## config.mk

```make
export PLATFORM = asap7
export DESIGN_NAME = cbd_stream
export DESIGN_NICKNAME = d
export VERILOG_FILES = /design/src/rtl/cbd_stream_pkg.sv /design/src/rtl/cbd_stream_coef.sv /design/src/rtl/cbd_stream.sv
export SDC_FILE = /design/constraint.sdc
export NUM_CORES = 1
export LEC_CHECK = 0
export BUFFER_PORTS_ARGS = -buffer_cell BUFx4_ASAP7_75t_R
export CAP_MARGIN = 20
export CORE_UTILIZATION = 55
export CORNER = TC
export CTS_CLUSTER_DIAMETER = 15
export DETAILED_ROUTE_END_ITERATION = 10
export PLACE_DENSITY = 0.84
export SYNTH_ARGS = -nofsm -noshare
export SYNTH_HDL_FRONTEND = slang
export SYNTH_SLANG_ARGS = --single-unit
```

## constraint.sdc

```tcl
# times in ps, capacitances in fF
create_clock -name i_clk -period 605 [get_ports i_clk]
set_clock_uncertainty 15 [all_clocks]
set_input_delay 151.25 -clock i_clk [delete_from_list [all_inputs] [get_ports i_clk]]
set_output_delay 151.25 -clock i_clk [all_outputs]
set_load 1 [all_outputs]
```

## src/rtl/cbd_stream_pkg.sv

```systemverilog
// Shared Kyber constants, eta codes and FSM state type for the CBD sampler.
package cbd_stream_pkg;

  localparam int unsigned KYBER_N    = 256;
  localparam int unsigned KYBER_Q    = 3329;
  localparam int unsigned CBD_COEF_W = 12;

  localparam logic [1:0] ETA2 = 2'd2;
  localparam logic [1:0] ETA3 = 2'd3;

  typedef enum logic [1:0] {
    ST_IDLE,
    ST_RUN,
    ST_DRAIN
  } state_t;

endpackage

```

## src/rtl/cbd_stream_coef.sv

```systemverilog
// One CBD lane: popcount difference of two eta-bit groups, folded into [0, Q-1].
module cbd_coef
  import cbd_stream_pkg::*;
#(
  parameter int unsigned COEF_W = CBD_COEF_W,
  parameter int unsigned Q      = KYBER_Q
) (
  input  logic [5:0]        slice_i,
  input  logic [1:0]        eta_i,
  output logic [COEF_W-1:0] coef_o
);

  logic [1:0] a;
  logic [1:0] b;

  always_comb begin
    if (eta_i == ETA3) begin
      a = 2'(slice_i[0]) + 2'(slice_i[1]) + 2'(slice_i[2]);
      b = 2'(slice_i[3]) + 2'(slice_i[4]) + 2'(slice_i[5]);
    end else begin
      a = 2'(slice_i[0]) + 2'(slice_i[1]);
      b = 2'(slice_i[2]) + 2'(slice_i[3]);
    end
    if (a >= b) begin
      coef_o = COEF_W'(a - b);
    end else begin
      coef_o = COEF_W'(Q) - COEF_W'(b - a);
    end
  end

endmodule

```

## src/rtl/cbd_stream.sv

```systemverilog
// Streaming centered-binomial sampler: PRF words in, LANES mod-Q coefficients
// per beat out, one 256-coefficient polynomial per start.
module cbd_stream
  import cbd_stream_pkg::*;
#(
  parameter int unsigned IN_W   = 64,
  parameter int unsigned LANES  = 4,
  parameter int unsigned COEF_W = CBD_COEF_W,
  parameter int unsigned Q      = KYBER_Q
) (
  input  logic                      i_clk,
  input  logic                      i_rst,
  input  logic                      i_start,
  input  logic [1:0]                i_eta,
  input  logic                      i_in_valid,
  output logic                      o_in_ready,
  input  logic [IN_W-1:0]           i_in_data,
  output logic                      o_out_valid,
  input  logic                      i_out_ready,
  output logic [LANES*COEF_W-1:0]   o_out_data,
  output logic [7:0]                o_out_idx,
  output logic                      o_busy,
  output logic                      o_done,
  output logic                      o_err
);

  localparam int unsigned BUF_W  = IN_W + 6 * LANES;
  localparam int unsigned CNT_W  = $clog2(BUF_W + 1);
  localparam int unsigned W2     = 4 * KYBER_N / IN_W;
  localparam int unsigned W3     = 6 * KYBER_N / IN_W;
  localparam int unsigned WC_W   = $clog2(W3 + 1);
  localparam int unsigned NBEATS = KYBER_N / LANES;
  localparam int unsigned BC_W   = $clog2(NBEATS + 1);

  state_t                    state_q, state_d;
  logic [1:0]                eta_q, eta_d;
  logic [BUF_W-1:0]          bitbuf_q, bitbuf_d;
  logic [CNT_W-1:0]          cnt_q, cnt_d;
  logic [WC_W-1:0]           words_q, words_d;
  logic [BC_W-1:0]           beats_q, beats_d;
  logic                      valid_q, valid_d;
  logic [LANES*COEF_W-1:0]   data_q, data_d;
  logic [7:0]                idx_q, idx_d;
  logic                      done_q, done_d;
  logic                      err_q, err_d;

  logic                      eta3;
  logic                      eta_legal;
  logic [CNT_W-1:0]          beat_bits;
  logic [WC_W-1:0]           words_need;
  logic                      running;
  logic                      in_ready;
  logic                      in_fire;
  logic                      out_fire;
  logic                      load;
  logic                      last_out;
  logic [LANES*COEF_W-1:0]   coef_vec;
  logic [BUF_W-1:0]          bitbuf_sh;
  logic [CNT_W-1:0]          cnt_sh;

  assign eta3       = (eta_q == ETA3);
  assign eta_legal  = (i_eta == ETA2) || (i_eta == ETA3);
  assign beat_bits  = eta3 ? CNT_W'(6 * LANES) : CNT_W'(4 * LANES);
  assign words_need = eta3 ? WC_W'(W3) : WC_W'(W2);
  assign running    = (state_q != ST_IDLE);
  assign in_ready   = (state_q == ST_RUN) && (words_q < words_need) &&
                      ((CNT_W + 1)'(cnt_q) + (CNT_W + 1)'(IN_W) <= (CNT_W + 1)'(BUF_W));
  assign in_fire    = in_ready && i_in_valid;
  assign out_fire   = valid_q && i_out_ready;
  assign load       = running && (cnt_q >= beat_bits) && (beats_q < BC_W'(NBEATS)) &&
                      (!valid_q || i_out_ready);
  assign last_out   = out_fire && (idx_q == 8'(KYBER_N - LANES));

  for (genvar j = 0; j < LANES; j++) begin : g_lane
    logic [5:0] slice;
    assign slice = eta3 ? bitbuf_q[6*j +: 6] : {2'b00, bitbuf_q[4*j +: 4]};
    cbd_coef #(
      .COEF_W (COEF_W),
      .Q      (Q)
    ) u_coef (
      .slice_i (slice),
      .eta_i   (eta_q),
      .coef_o  (coef_vec[j*COEF_W +: COEF_W])
    );
  end

  always_comb begin
    state_d = state_q;
    unique case (state_q)
      ST_IDLE:  if (i_start && eta_legal) state_d = ST_RUN;
      ST_RUN:   if (in_fire && (words_q == words_need - WC_W'(1))) state_d = ST_DRAIN;
      ST_DRAIN: if (last_out) state_d = ST_IDLE;
      default:  state_d = ST_IDLE;
    endcase
  end

  always_comb begin
    eta_d   = eta_q;
    words_d = words_q;
    beats_d = beats_q;
    valid_d = valid_q;
    data_d  = data_q;
    idx_d   = idx_q;
    done_d  = 1'b0;
    err_d   = 1'b0;

    if ((state_q == ST_IDLE) && i_start) begin
      if (eta_legal) eta_d = i_eta;
      else           err_d = 1'b1;
    end

    // Consume first, then append the new word just above the surviving bits,
    // so a same-cycle load and input never overlap or leave a gap.
    bitbuf_sh = load ? (bitbuf_q >> beat_bits) : bitbuf_q;
    cnt_sh    = load ? (cnt_q - beat_bits) : cnt_q;
    bitbuf_d  = bitbuf_sh;
    cnt_d     = cnt_sh;
    if (in_fire) begin
      bitbuf_d = bitbuf_sh | (BUF_W'(i_in_data) << cnt_sh);
      cnt_d    = cnt_sh + CNT_W'(IN_W);
      words_d  = words_q + WC_W'(1);
    end

    if (load) begin
      data_d  = coef_vec;
      beats_d = beats_q + BC_W'(1);
      valid_d = 1'b1;
    end else if (out_fire) begin
      valid_d = 1'b0;
    end
    if (out_fire) idx_d = idx_q + 8'(LANES);

    if (last_out) begin
      bitbuf_d = '0;
      cnt_d    = '0;
      words_d  = '0;
      beats_d  = '0;
      valid_d  = 1'b0;
      data_d   = '0;
      idx_d    = '0;
      done_d   = 1'b1;
    end
  end

  always_ff @(posedge i_clk or posedge i_rst) begin
    if (i_rst) begin
      state_q  <= ST_IDLE;
      eta_q    <= '0;
      bitbuf_q <= '0;
      cnt_q    <= '0;
      words_q  <= '0;
      beats_q  <= '0;
      valid_q  <= 1'b0;
      data_q   <= '0;
      idx_q    <= '0;
      done_q   <= 1'b0;
      err_q    <= 1'b0;
    end else begin
      state_q  <= state_d;
      eta_q    <= eta_d;
      bitbuf_q <= bitbuf_d;
      cnt_q    <= cnt_d;
      words_q  <= words_d;
      beats_q  <= beats_d;
      valid_q  <= valid_d;
      data_q   <= data_d;
      idx_q    <= idx_d;
      done_q   <= done_d;
      err_q    <= err_d;
    end
  end

  assign o_in_ready  = in_ready;
  assign o_out_valid = valid_q;
  assign o_out_data  = data_q;
  assign o_out_idx   = idx_q;
  assign o_busy      = running;
  assign o_done      = done_q;
  assign o_err       = err_q;

endmodule

```

== Word-level counts from Yosys, hierarchy flattened ==
Index checks and enable logic that the tools add are counted.

* Shift operators: 2
* Eq/ne operators: 10
* Magnitude comparators: 8
* Bitwise operators: 1
* Reduce and logical (&&, ||, !) cells: 22
* Add/subtract/negate cells: 39
* Muxes and demuxes: 42

{| class="wikitable"
|+ Operators by type and width
! operator !! number
|-
| $mux W88 || 3
|-
| $mux W48 || 2
|-
| $or A88 B88 Y88 || 1
|-
| $shl A64 B7 Y88 || 1
|-
| $shr A88 B5 Y88 || 1
|-
| $mux W12 || 4
|-
| $sub A12 B12 Y12 const A || 4
|-
| $mux W7 || 5
|-
| $add A1 B1 Y2 || 12
|-
| $mux W6 || 4
|-
| $sub A2 B2 Y3 || 8
|-
| $mux W2 || 11
|-
| $add A2 B1 Y2 || 8
|-
| $mux W8 || 2
|-
| $logic_and A1 B1 Y1 || 11
|-
| $mux W5 || 2
|-
| $add A7 B7 Y8 const B || 1
|-
| $add A8 B3 Y8 const B || 1
|-
| $eq A2 B2 Y1 const B || 4
|-
| $eq A8 B8 Y1 const B || 1
|-
| $ge A2 B2 Y1 || 4
|-
| $le A8 B7 Y1 const B || 1
|-
| $mux W4 || 2
|-
| $reduce_bool A2 Y1 || 4
|-
| other kinds (20) || 27
|}

* Input port bits: 71
* Register bits: 170
* Word-level logic and storage cells: 135
* Output and inout bits: 61

== Depth between registers and ports, before layout ==
Gate-level depths: netlist of run 1.

* Word-level depth: 11
* Gate-level depth with buffers: 13
* Depth with buffers taken out: 9

== Modules after synthesis ==
Synthesis of run 1 repeated with hierarchy kept, for this count alone.

* Cell total of the unflattened synthesis: 1397
* Area total of the unflattened synthesis: 176.199 um^2

{| class="wikitable"
|+ Modules (own cells, without submodules)
! module !! seq. area each (um^2) !! instances !! cells an instance !! area an instance (um^2)
|-
| cbd_stream || 62.548 || 1 || 1229 || 159.636
|-
| cbd_coef || 0.000 || 4 || 42 || 4.141
|}

== Worst setup path before layout of run 1 ==
No wires, ideal clock.

* Kind: register -> register
* Start point: register eta_q[1]
* End point: register data_q[37], in the netlist o_out_data[37]
* Stages on the path, launching flop included: 14
* Period minus slack after synthesis: 536.9 ps
* Setup slack: 68.1 ps
* Setup time: 19.9 ps
* Arrival time: 502.0 ps
* Buffers on the path: 4
* Required time: 570.1 ps
* Cell sequence: DFFASRHQNx1 -> NOR2x1 -> BUFx2 -> BUFx2 -> BUFx2 -> BUFx2 -> AND2x2 -> AO21x1 -> FAx1 -> OA211x2 -> INVx1 -> AND3x1 -> OR3x1 -> OA211x2

* Cells in the longest elaborated chain, start to end: 10
* Elaborated cells between the ends (all ways): 22
* Those cells by class: add/sub (8); order compare (2); eq/ne (1); mux (7); reduce/logical (4)

{| class="wikitable"
|+ Ends and longest elaborated chain
! element !! line !! RTL
|-
| start: declaration || cbd_stream.sv:36 || <nowiki>logic [1:0] eta_q, eta_d;</nowiki>
|-
| start signal: assignment || cbd_stream.sv:160 || <nowiki>eta_q <= eta_d;</nowiki>
|-
| $eq A2 B2 Y1 * || cbd_stream_coef.sv:17, cbd_stream.sv:61 ||
|-
| $mux W6 || cbd_stream.sv:76 || <nowiki>assign slice = eta3 ? bitbuf_q[6*j +: 6] : {2'b00, bitbuf_q[4*j +: 4]};</nowiki>
|-
| $add A1 B1 Y2 (on tied branches) || cbd_stream_coef.sv:19, cbd_stream_coef.sv:18, cbd_stream_coef.sv:21 ||
|-
| $add A2 B1 Y2 (on tied branches) || cbd_stream_coef.sv:19, cbd_stream_coef.sv:18 ||
|-
| $mux W2 || cbd_stream_coef.sv:17 || <nowiki>if (eta_i == ETA3) begin</nowiki>
|-
| $sub A2 B2 Y3 || cbd_stream_coef.sv:27 || <nowiki>coef_o = COEF_W'(Q) - COEF_W'(b - a);</nowiki>
|-
| $sub A12 B12 Y12 || cbd_stream_coef.sv:27 ||
|-
| $mux W12 || cbd_stream_coef.sv:24 || <nowiki>if (a >= b) begin</nowiki>
|-
| $mux W48 || cbd_stream.sv:124 || <nowiki>if (load) begin</nowiki>
|-
| $mux W48 || cbd_stream.sv:133 || <nowiki>if (last_out) begin</nowiki>
|-
| end signal: assignment || cbd_stream.sv:166 || <nowiki>data_q <= data_d;</nowiki>
|-
| end: declaration || cbd_stream.sv:42 || <nowiki>logic [LANES*COEF_W-1:0] data_q, data_d;</nowiki>
|}

Mark *: on every way between the ends. The rest lies on a longest branch, timed or not. The select of a mux whose other input is x is not followed.
A chain may end at the register's enable or synchronous reset.

== Worst setup path after layout of run 1 ==
* Start point: register eta_q[0]
* End point: output port o_in_ready

* Cells in the longest elaborated chain, start to end: 5

{| class="wikitable"
|+ Ends and longest elaborated chain
! element !! line !! RTL
|-
| $eq A2 B2 Y1 || cbd_stream.sv:61 || <nowiki>assign eta3 = (eta_q == ETA3);</nowiki>
|-
| $mux W4 || cbd_stream.sv:64 || <nowiki>assign words_need = eta3 ? WC_W'(W3) : WC_W'(W2);</nowiki>
|-
| $lt A5 B5 Y1 || cbd_stream.sv:66 || <nowiki>assign in_ready = (state_q == ST_RUN) && (words_q < words_need) &&</nowiki>
|-
| $logic_and A1 B1 Y1 (2 in series) || cbd_stream.sv:66 ||
|-
| end: declaration || cbd_stream.sv:16 || <nowiki>output logic o_in_ready,</nowiki>
|}

No other way between the ends.

==> results of run 1 <==
[final timing paths]
check | start | endpoint | depth (start not counted)
max reg2reg | eta_q[0]$_DFFE_PP0P_ | bitbuf_q[40]$_DFF_PP0_ | 8
min reg2reg | o_out_data[23]$_DFFE_PP0P_ | o_out_data[23]$_DFFE_PP0P_ | 1
max | eta_q[0]$_DFFE_PP0P_ | o_in_ready | 4
max in group asynchronous | i_rst | bitbuf_q[34]$_DFF_PP0_ | 3
min | o_out_data[23]$_DFFE_PP0P_ | o_out_data[23]$_DFFE_PP0P_ | 1
min in group asynchronous | i_rst | o_out_data[1]$_DFFE_PP0P_ | 2
[synthesized netlist by cell type, drive strengths merged (7+ instances only)]
cell type | count | area [µm²]
DFFASRHQN | 137 | 51.9
AND2 | 126 | 11.0
BUF | 126 | 9.65
AO21 | 118 | 10.3
INV | 101 | 4.43
OA211 | 94 | 11.0
NAND2 | 81 | 7.14
OR2 | 52 | 4.55
AO32 | 49 | 5.72
OR3 | 49 | 4.29
OA21 | 44 | 4.49
AOI21 | 36 | 4.20
AO221 | 35 | 5.10
AO22 | 30 | 4.04
OAI21 | 20 | 2.33
AND3 | 16 | 1.40
XNOR2 | 13 | 2.08
OAI22 | 10 | 1.46
NOR2 | 9 | 0.787
MAJ | 8 | 1.05
AND4 | 7 | 0.714
XOR2 | 7 | 1.12
[metrics by stage]
stage	worst slack (ps)	util	total power, mW
CTS	63.3	0.630	2.68
floorplan	68.1	-	2.22
finish	64.1	0.630	2.70
global route	49.0	0.630	2.79
detailed placement	79.5	0.610	2.42
global placement	84.4	0.610	2.40
[kinds of logic (layout without fill, tap and decap cells)]
logic type | count (synthesis) | after routing | share of synthesized area
AO/OA/AOI/OAI | 444 | 444 | 0.329
XOR/XNOR | 20 | 20 | 0.0211
adder cells (fa/ha/maj) | 12 | 12 | 0.0123
buffers and inverters | 227 | 279 | 0.0928
flip-flops | 137 | 137 | 0.342
other | 2 | 143 | 0.000576
AND/OR/NAND/NOR | 346 | 346 | 0.202
[placed cells by master (no fill, tap or decap), drive strengths merged, types with 6 or more instances in the layout]
cell type and instances:
TIELO 6, OA211 94, DFFASRHQN 137, AO22 30
TIEHI 137, OR3 49, AND2 126, MAJ 8
NOR2 9, OA21 44, XNOR2 13, INV 110
XOR2 7, OR2 52, BUF 167, AND3 16
OAI22 10, AO221 35, AND4 7, AOI21 36
AO21 118, AO32 49, OAI21 20, NAND2 81
[state kept, by name (all words and copies together) (netlist names)]
register / count
beats_q: 7
bitbuf_q: 88
cnt_q: 4
eta_q: 2
o_done: 1
o_err: 1
o_out_data: 20
o_out_idx: 6
o_out_valid: 1
state_q: 2
words_q: 5
[report_power, final]
part	total (mW)	switching [mW]	leakage, nW	internal [mW]
registers	0.562	0.119	23.7	0.442
logic	1.87	0.913	94.1	0.959
clock network	0.265	0.118	7.22	0.147
total	2.70	1.15	125	1.55
[per-layer routing]
metal  vias up  wire length [µm]  share of wire  global-route usage
M1        4410                 -              -                   -
M2        6463              1190           0.33               0.298
M3        1113              1720           0.48               0.241
M4          68               602           0.17              0.0453
M5           0                72          0.020              0.0253
M6           0                 0              0                   0
M7           -                 0              0                   0
[area by class of cell]
cell class | count | area share
Multi-Input combinational cell | 822 | 0.498
Sequential cell | 137 | 0.302
Timing Repair Buffer | 146 | 0.0858
Tie cell | 143 | 0.0363
Inverter | 101 | 0.0260
Clock buffer | 21 | 0.0235
Tap cell | 122 | 0.0207
Clock inverter | 11 | 0.00830
==> flow_summary.ini, run 1 <==
[clock_tree]
cts_buffers = 17
postCtsSetupRepairBufs = 0
cts_buffer_depth = 2
cts_hold_buffers = 0
clkSinkCount = 137
cts_max_level = 4
cts_tree = built
clk_pin_slew_worst_paths_ps = 15
clk_latency_ps = 85
cts-resized-gates = 0
root_buffer = BUFx4

[global_routing]
grt_max_degree = 117
gr-total-overflow = 0
track_usage = 0.124
grt_pass1_vias = 10500
grt_pass1_wl_mm = 5.54

[sta]
tightest_slew_ps = 271
finalCritPeriodShare = 0.894
hold_viol = 0
fmax_mhz = 1850
fin_setup_tns_ps = 0
setup_violations = 0
relSlewSlack = 0.154
hold_ws_ps = 41.4
drv_slew = 0
period_needed_ps = 541
rsz0062_at_grt = no

[drt]
drc_errors = 0
wire_per_inst_um = 2.38
finalWirelength_mm = 3.58
ant_nets = 0
vias = 12054
dr.first_iter.drc_count = 411
dr.pass1.iters = 4
via_per_inst = 8.02

[synthesis]
async_flop_share = 1.00
synthFlopType = DFFASRHQNx1
synth.yosys.seq_area_share = 0.342
yosysWarnings = 1
ys_seq_elements = 137
synth_cells = 1188
avgSynthCellArea_um2 = 0.128
syn_area_um2 = 152
synth_cell_type_count = 39

[min_path]
hold_path.class = reg -> reg

[placement]
place_congestion = 0.587
place_area_um2 = 167
dp_cells = 1471
io_buffers = 125
dp_hpwl_mm = 2.57

[critical_path]
crit_buf_inv = 1
rrSetupSlack_ps = 96
cp_top_family = simple AND/OR/NAND/NOR gates
critPathCaptureType = output port
cp.required_ps = 439
crit_slowest_cell = NOR2x1
start_kind = register
worstSetupPathType = reg -> out
crit_arrival_ps = 375
worstPathMaxFanout = 20
path_cells = NOR2x1 -> AO21x1 -> AND4x1 -> BUFx4
max_stage_delay_ps = 89

[die]
die_w_um = 18.6
rows = 61
die_area_um2 = 346
io_pins = 132
core_um2 = 273
initial_core_util = 0.556
die_h_um = 18.6

[finish]
fin_cells = 1503
fillers = 1417
layout-drive-gt1-share = 0.389
n_antenna_cell = 0
final_area_um2 = 172
layout.nets = 1443
register_area_um2 = 51.9
multiInputGateArea_um2 = 85.7
areaGrowthSynthToFinish_pct = 13.4

[pwr]
powerDensity_mw_per_mm2 = 15700
p_leak_nw = 125
ir_drop_v = 0.00709

[job]
max_cap_violations = 0

[run_status]
status = completed
No activity file was read; power rests on OpenSTA's default activity.
==> inputs of run 2 (changes only) <==
MAX_ROUTING_LAYER = M5   (was default)
==> flow_summary.ini, run 2 (same netlist as run 1, synthesis figures left out) <==
[run_status]
status = completed

[drt]
ant_nets = 0
dr.max_layer_used = M5
wl_m3_mm = 1.71
wl_m2_mm = 1.24
finalWirelength_mm = 3.57
via_per_inst = 8.04
route.m4.wl_um = 553
drc_errors = 0
wire_per_inst_um = 2.38
dr.first_iter.drc_count = 346
dr.pass1.iters = 6
vias = 12087

[finish]
layout-drive-gt1-share = 0.389
most-common-layout-cells = DFFASRHQNx1 (137), TIEHIx1 (137), AND2x2 (126), BUFx4 (126), AO21x1 (117)
register_area_um2 = 51.9
fillers = 1405
largest_reg_flops = 88
fin_cells = 1503
multiInputGateArea_um2 = 85.7
areaGrowthSynthToFinish_pct = 13.3
n_antenna_cell = 0
layout.nets = 1443
top_register = bitbuf_q

[sta]
relSlewSlack = 0.207
tightest_slew_ps = 254
setup_violations = 0
drv_slew = 0
fin_setup_tns_ps = 0
period_needed_ps = 544
finalCritPeriodShare = 0.900
worst_slack_ps = 60.6
rsz0062_at_grt = no
fmax_mhz = 1840
hold_viol = 0

[critical_path]
crit_arrival_ps = 378
r2r-start = eta_q[0]$_DFFE_PP0P_
critical_path.startpoint = eta_q[0]$_DFFE_PP0P_
start_kind = register
worstPathMaxFanout = 20
cp.required_ps = 439
critPathCaptureType = output port
worstSetupPathType = reg -> out

[die]
rows = 61
io_pins = 132
initial_core_util = 0.556
die_h_um = 18.6
die_area_um2 = 346
die_w_um = 18.6
core_um2 = 273

[global_routing]
track_usage = 0.161
grt_max_degree = 117
grt_pass1_wl_mm = 5.53
gr-total-overflow = 0
grt_pass1_vias = 10476

[clock_tree]
postCtsSetupRepairBufs = 0
clk_pin_slew_worst_paths_ps = 17
cts-resized-gates = 0
cts_hold_buffers = 0
clk_latency_ps = 86
clkSinkCount = 137
cts_tree = built
root_buffer = BUFx4
cts_buffers = 17
cts_buffer_depth = 2
cts_max_level = 4

[min_path]
hold_path.class = reg -> reg
worstHoldStart = o_out_data[23]$_DFFE_PP0P_

[pwr]
p_leak_nw = 125
powerDensity_mw_per_mm2 = 15600
ir_drop_v = 0.00765
p_total_mw = 2.69

[placement]
dp_cells = 1471
dp_hpwl_mm = 2.58
place_congestion = 0.662
io_buffers = 125
place_ws_ps = 80.0

[job]
max_cap_violations = 0
-- run 2: cell count changes in the layout (fill, tap and decap cells not counted) --
cell,change
BUFx10,-3
INVx5,+3
BUFx2,-1
CKINVDCx5p33,-1
CKINVDCx6p67,+1
INVx6,+1
-- run 2: metal layers --
layer	up-vias	track usage
M7	-	-
M4	76	0.0296
M1	4410	-
M2	6494	0.313
M3	1107	0.241
M5	0	0.0232
M6	0	-
-- run 2: metrics by stage --
stage                     cell area (µm²)   util  hold slack (ps)
after global placement                167  0.610             42.0
after global routing                  172  0.630             43.4
final                                 172  0.630             41.6
after floorplan                       158      -             39.8
after CTS                             172  0.630             42.2
after detailed placement              167  0.610             42.7
-- run 2: report_power, final --
part           internal [mW]  switching, mW  total [mW]  leakage (nW)
Sequential             0.442          0.120       0.562          23.7
Combinational          0.959          0.913        1.87          94.1
Clock                  0.130          0.125       0.254          6.81
-- run 2: area by class of cell --
class                   count  area share
well taps                 122      0.0207
clock inverters            15      0.0109
flip-flops and latches    137       0.302
clock buffers              17      0.0196
multi-input cells         822       0.498
tie cells                 143      0.0364
repair buffers            146      0.0859
inverters                 101      0.0260
-- run 2: worst paths after layout --
kind,endpoint,slack [ps],cells after the start
setup / recovery,o_in_ready,61,4
hold / removal,o_out_data[23]$_DFFE_PP0P_,42,1
setup reg to reg,bitbuf_q[40]$_DFF_PP0_,94,8
hold reg to reg,o_out_data[23]$_DFFE_PP0P_,42,1
max in group asynchronous,words_q[2]$_DFFE_PP0P_,374,3
min in group asynchronous,o_out_data[0]$_DFFE_PP0P_,65,2
-- run 2: critical path: stages, from the launching register on --
cell,delay [ps]
DFFASRHQNx1,86
NOR2x1,91
AO21x1,38
AND4x1,43
BUFx4,32
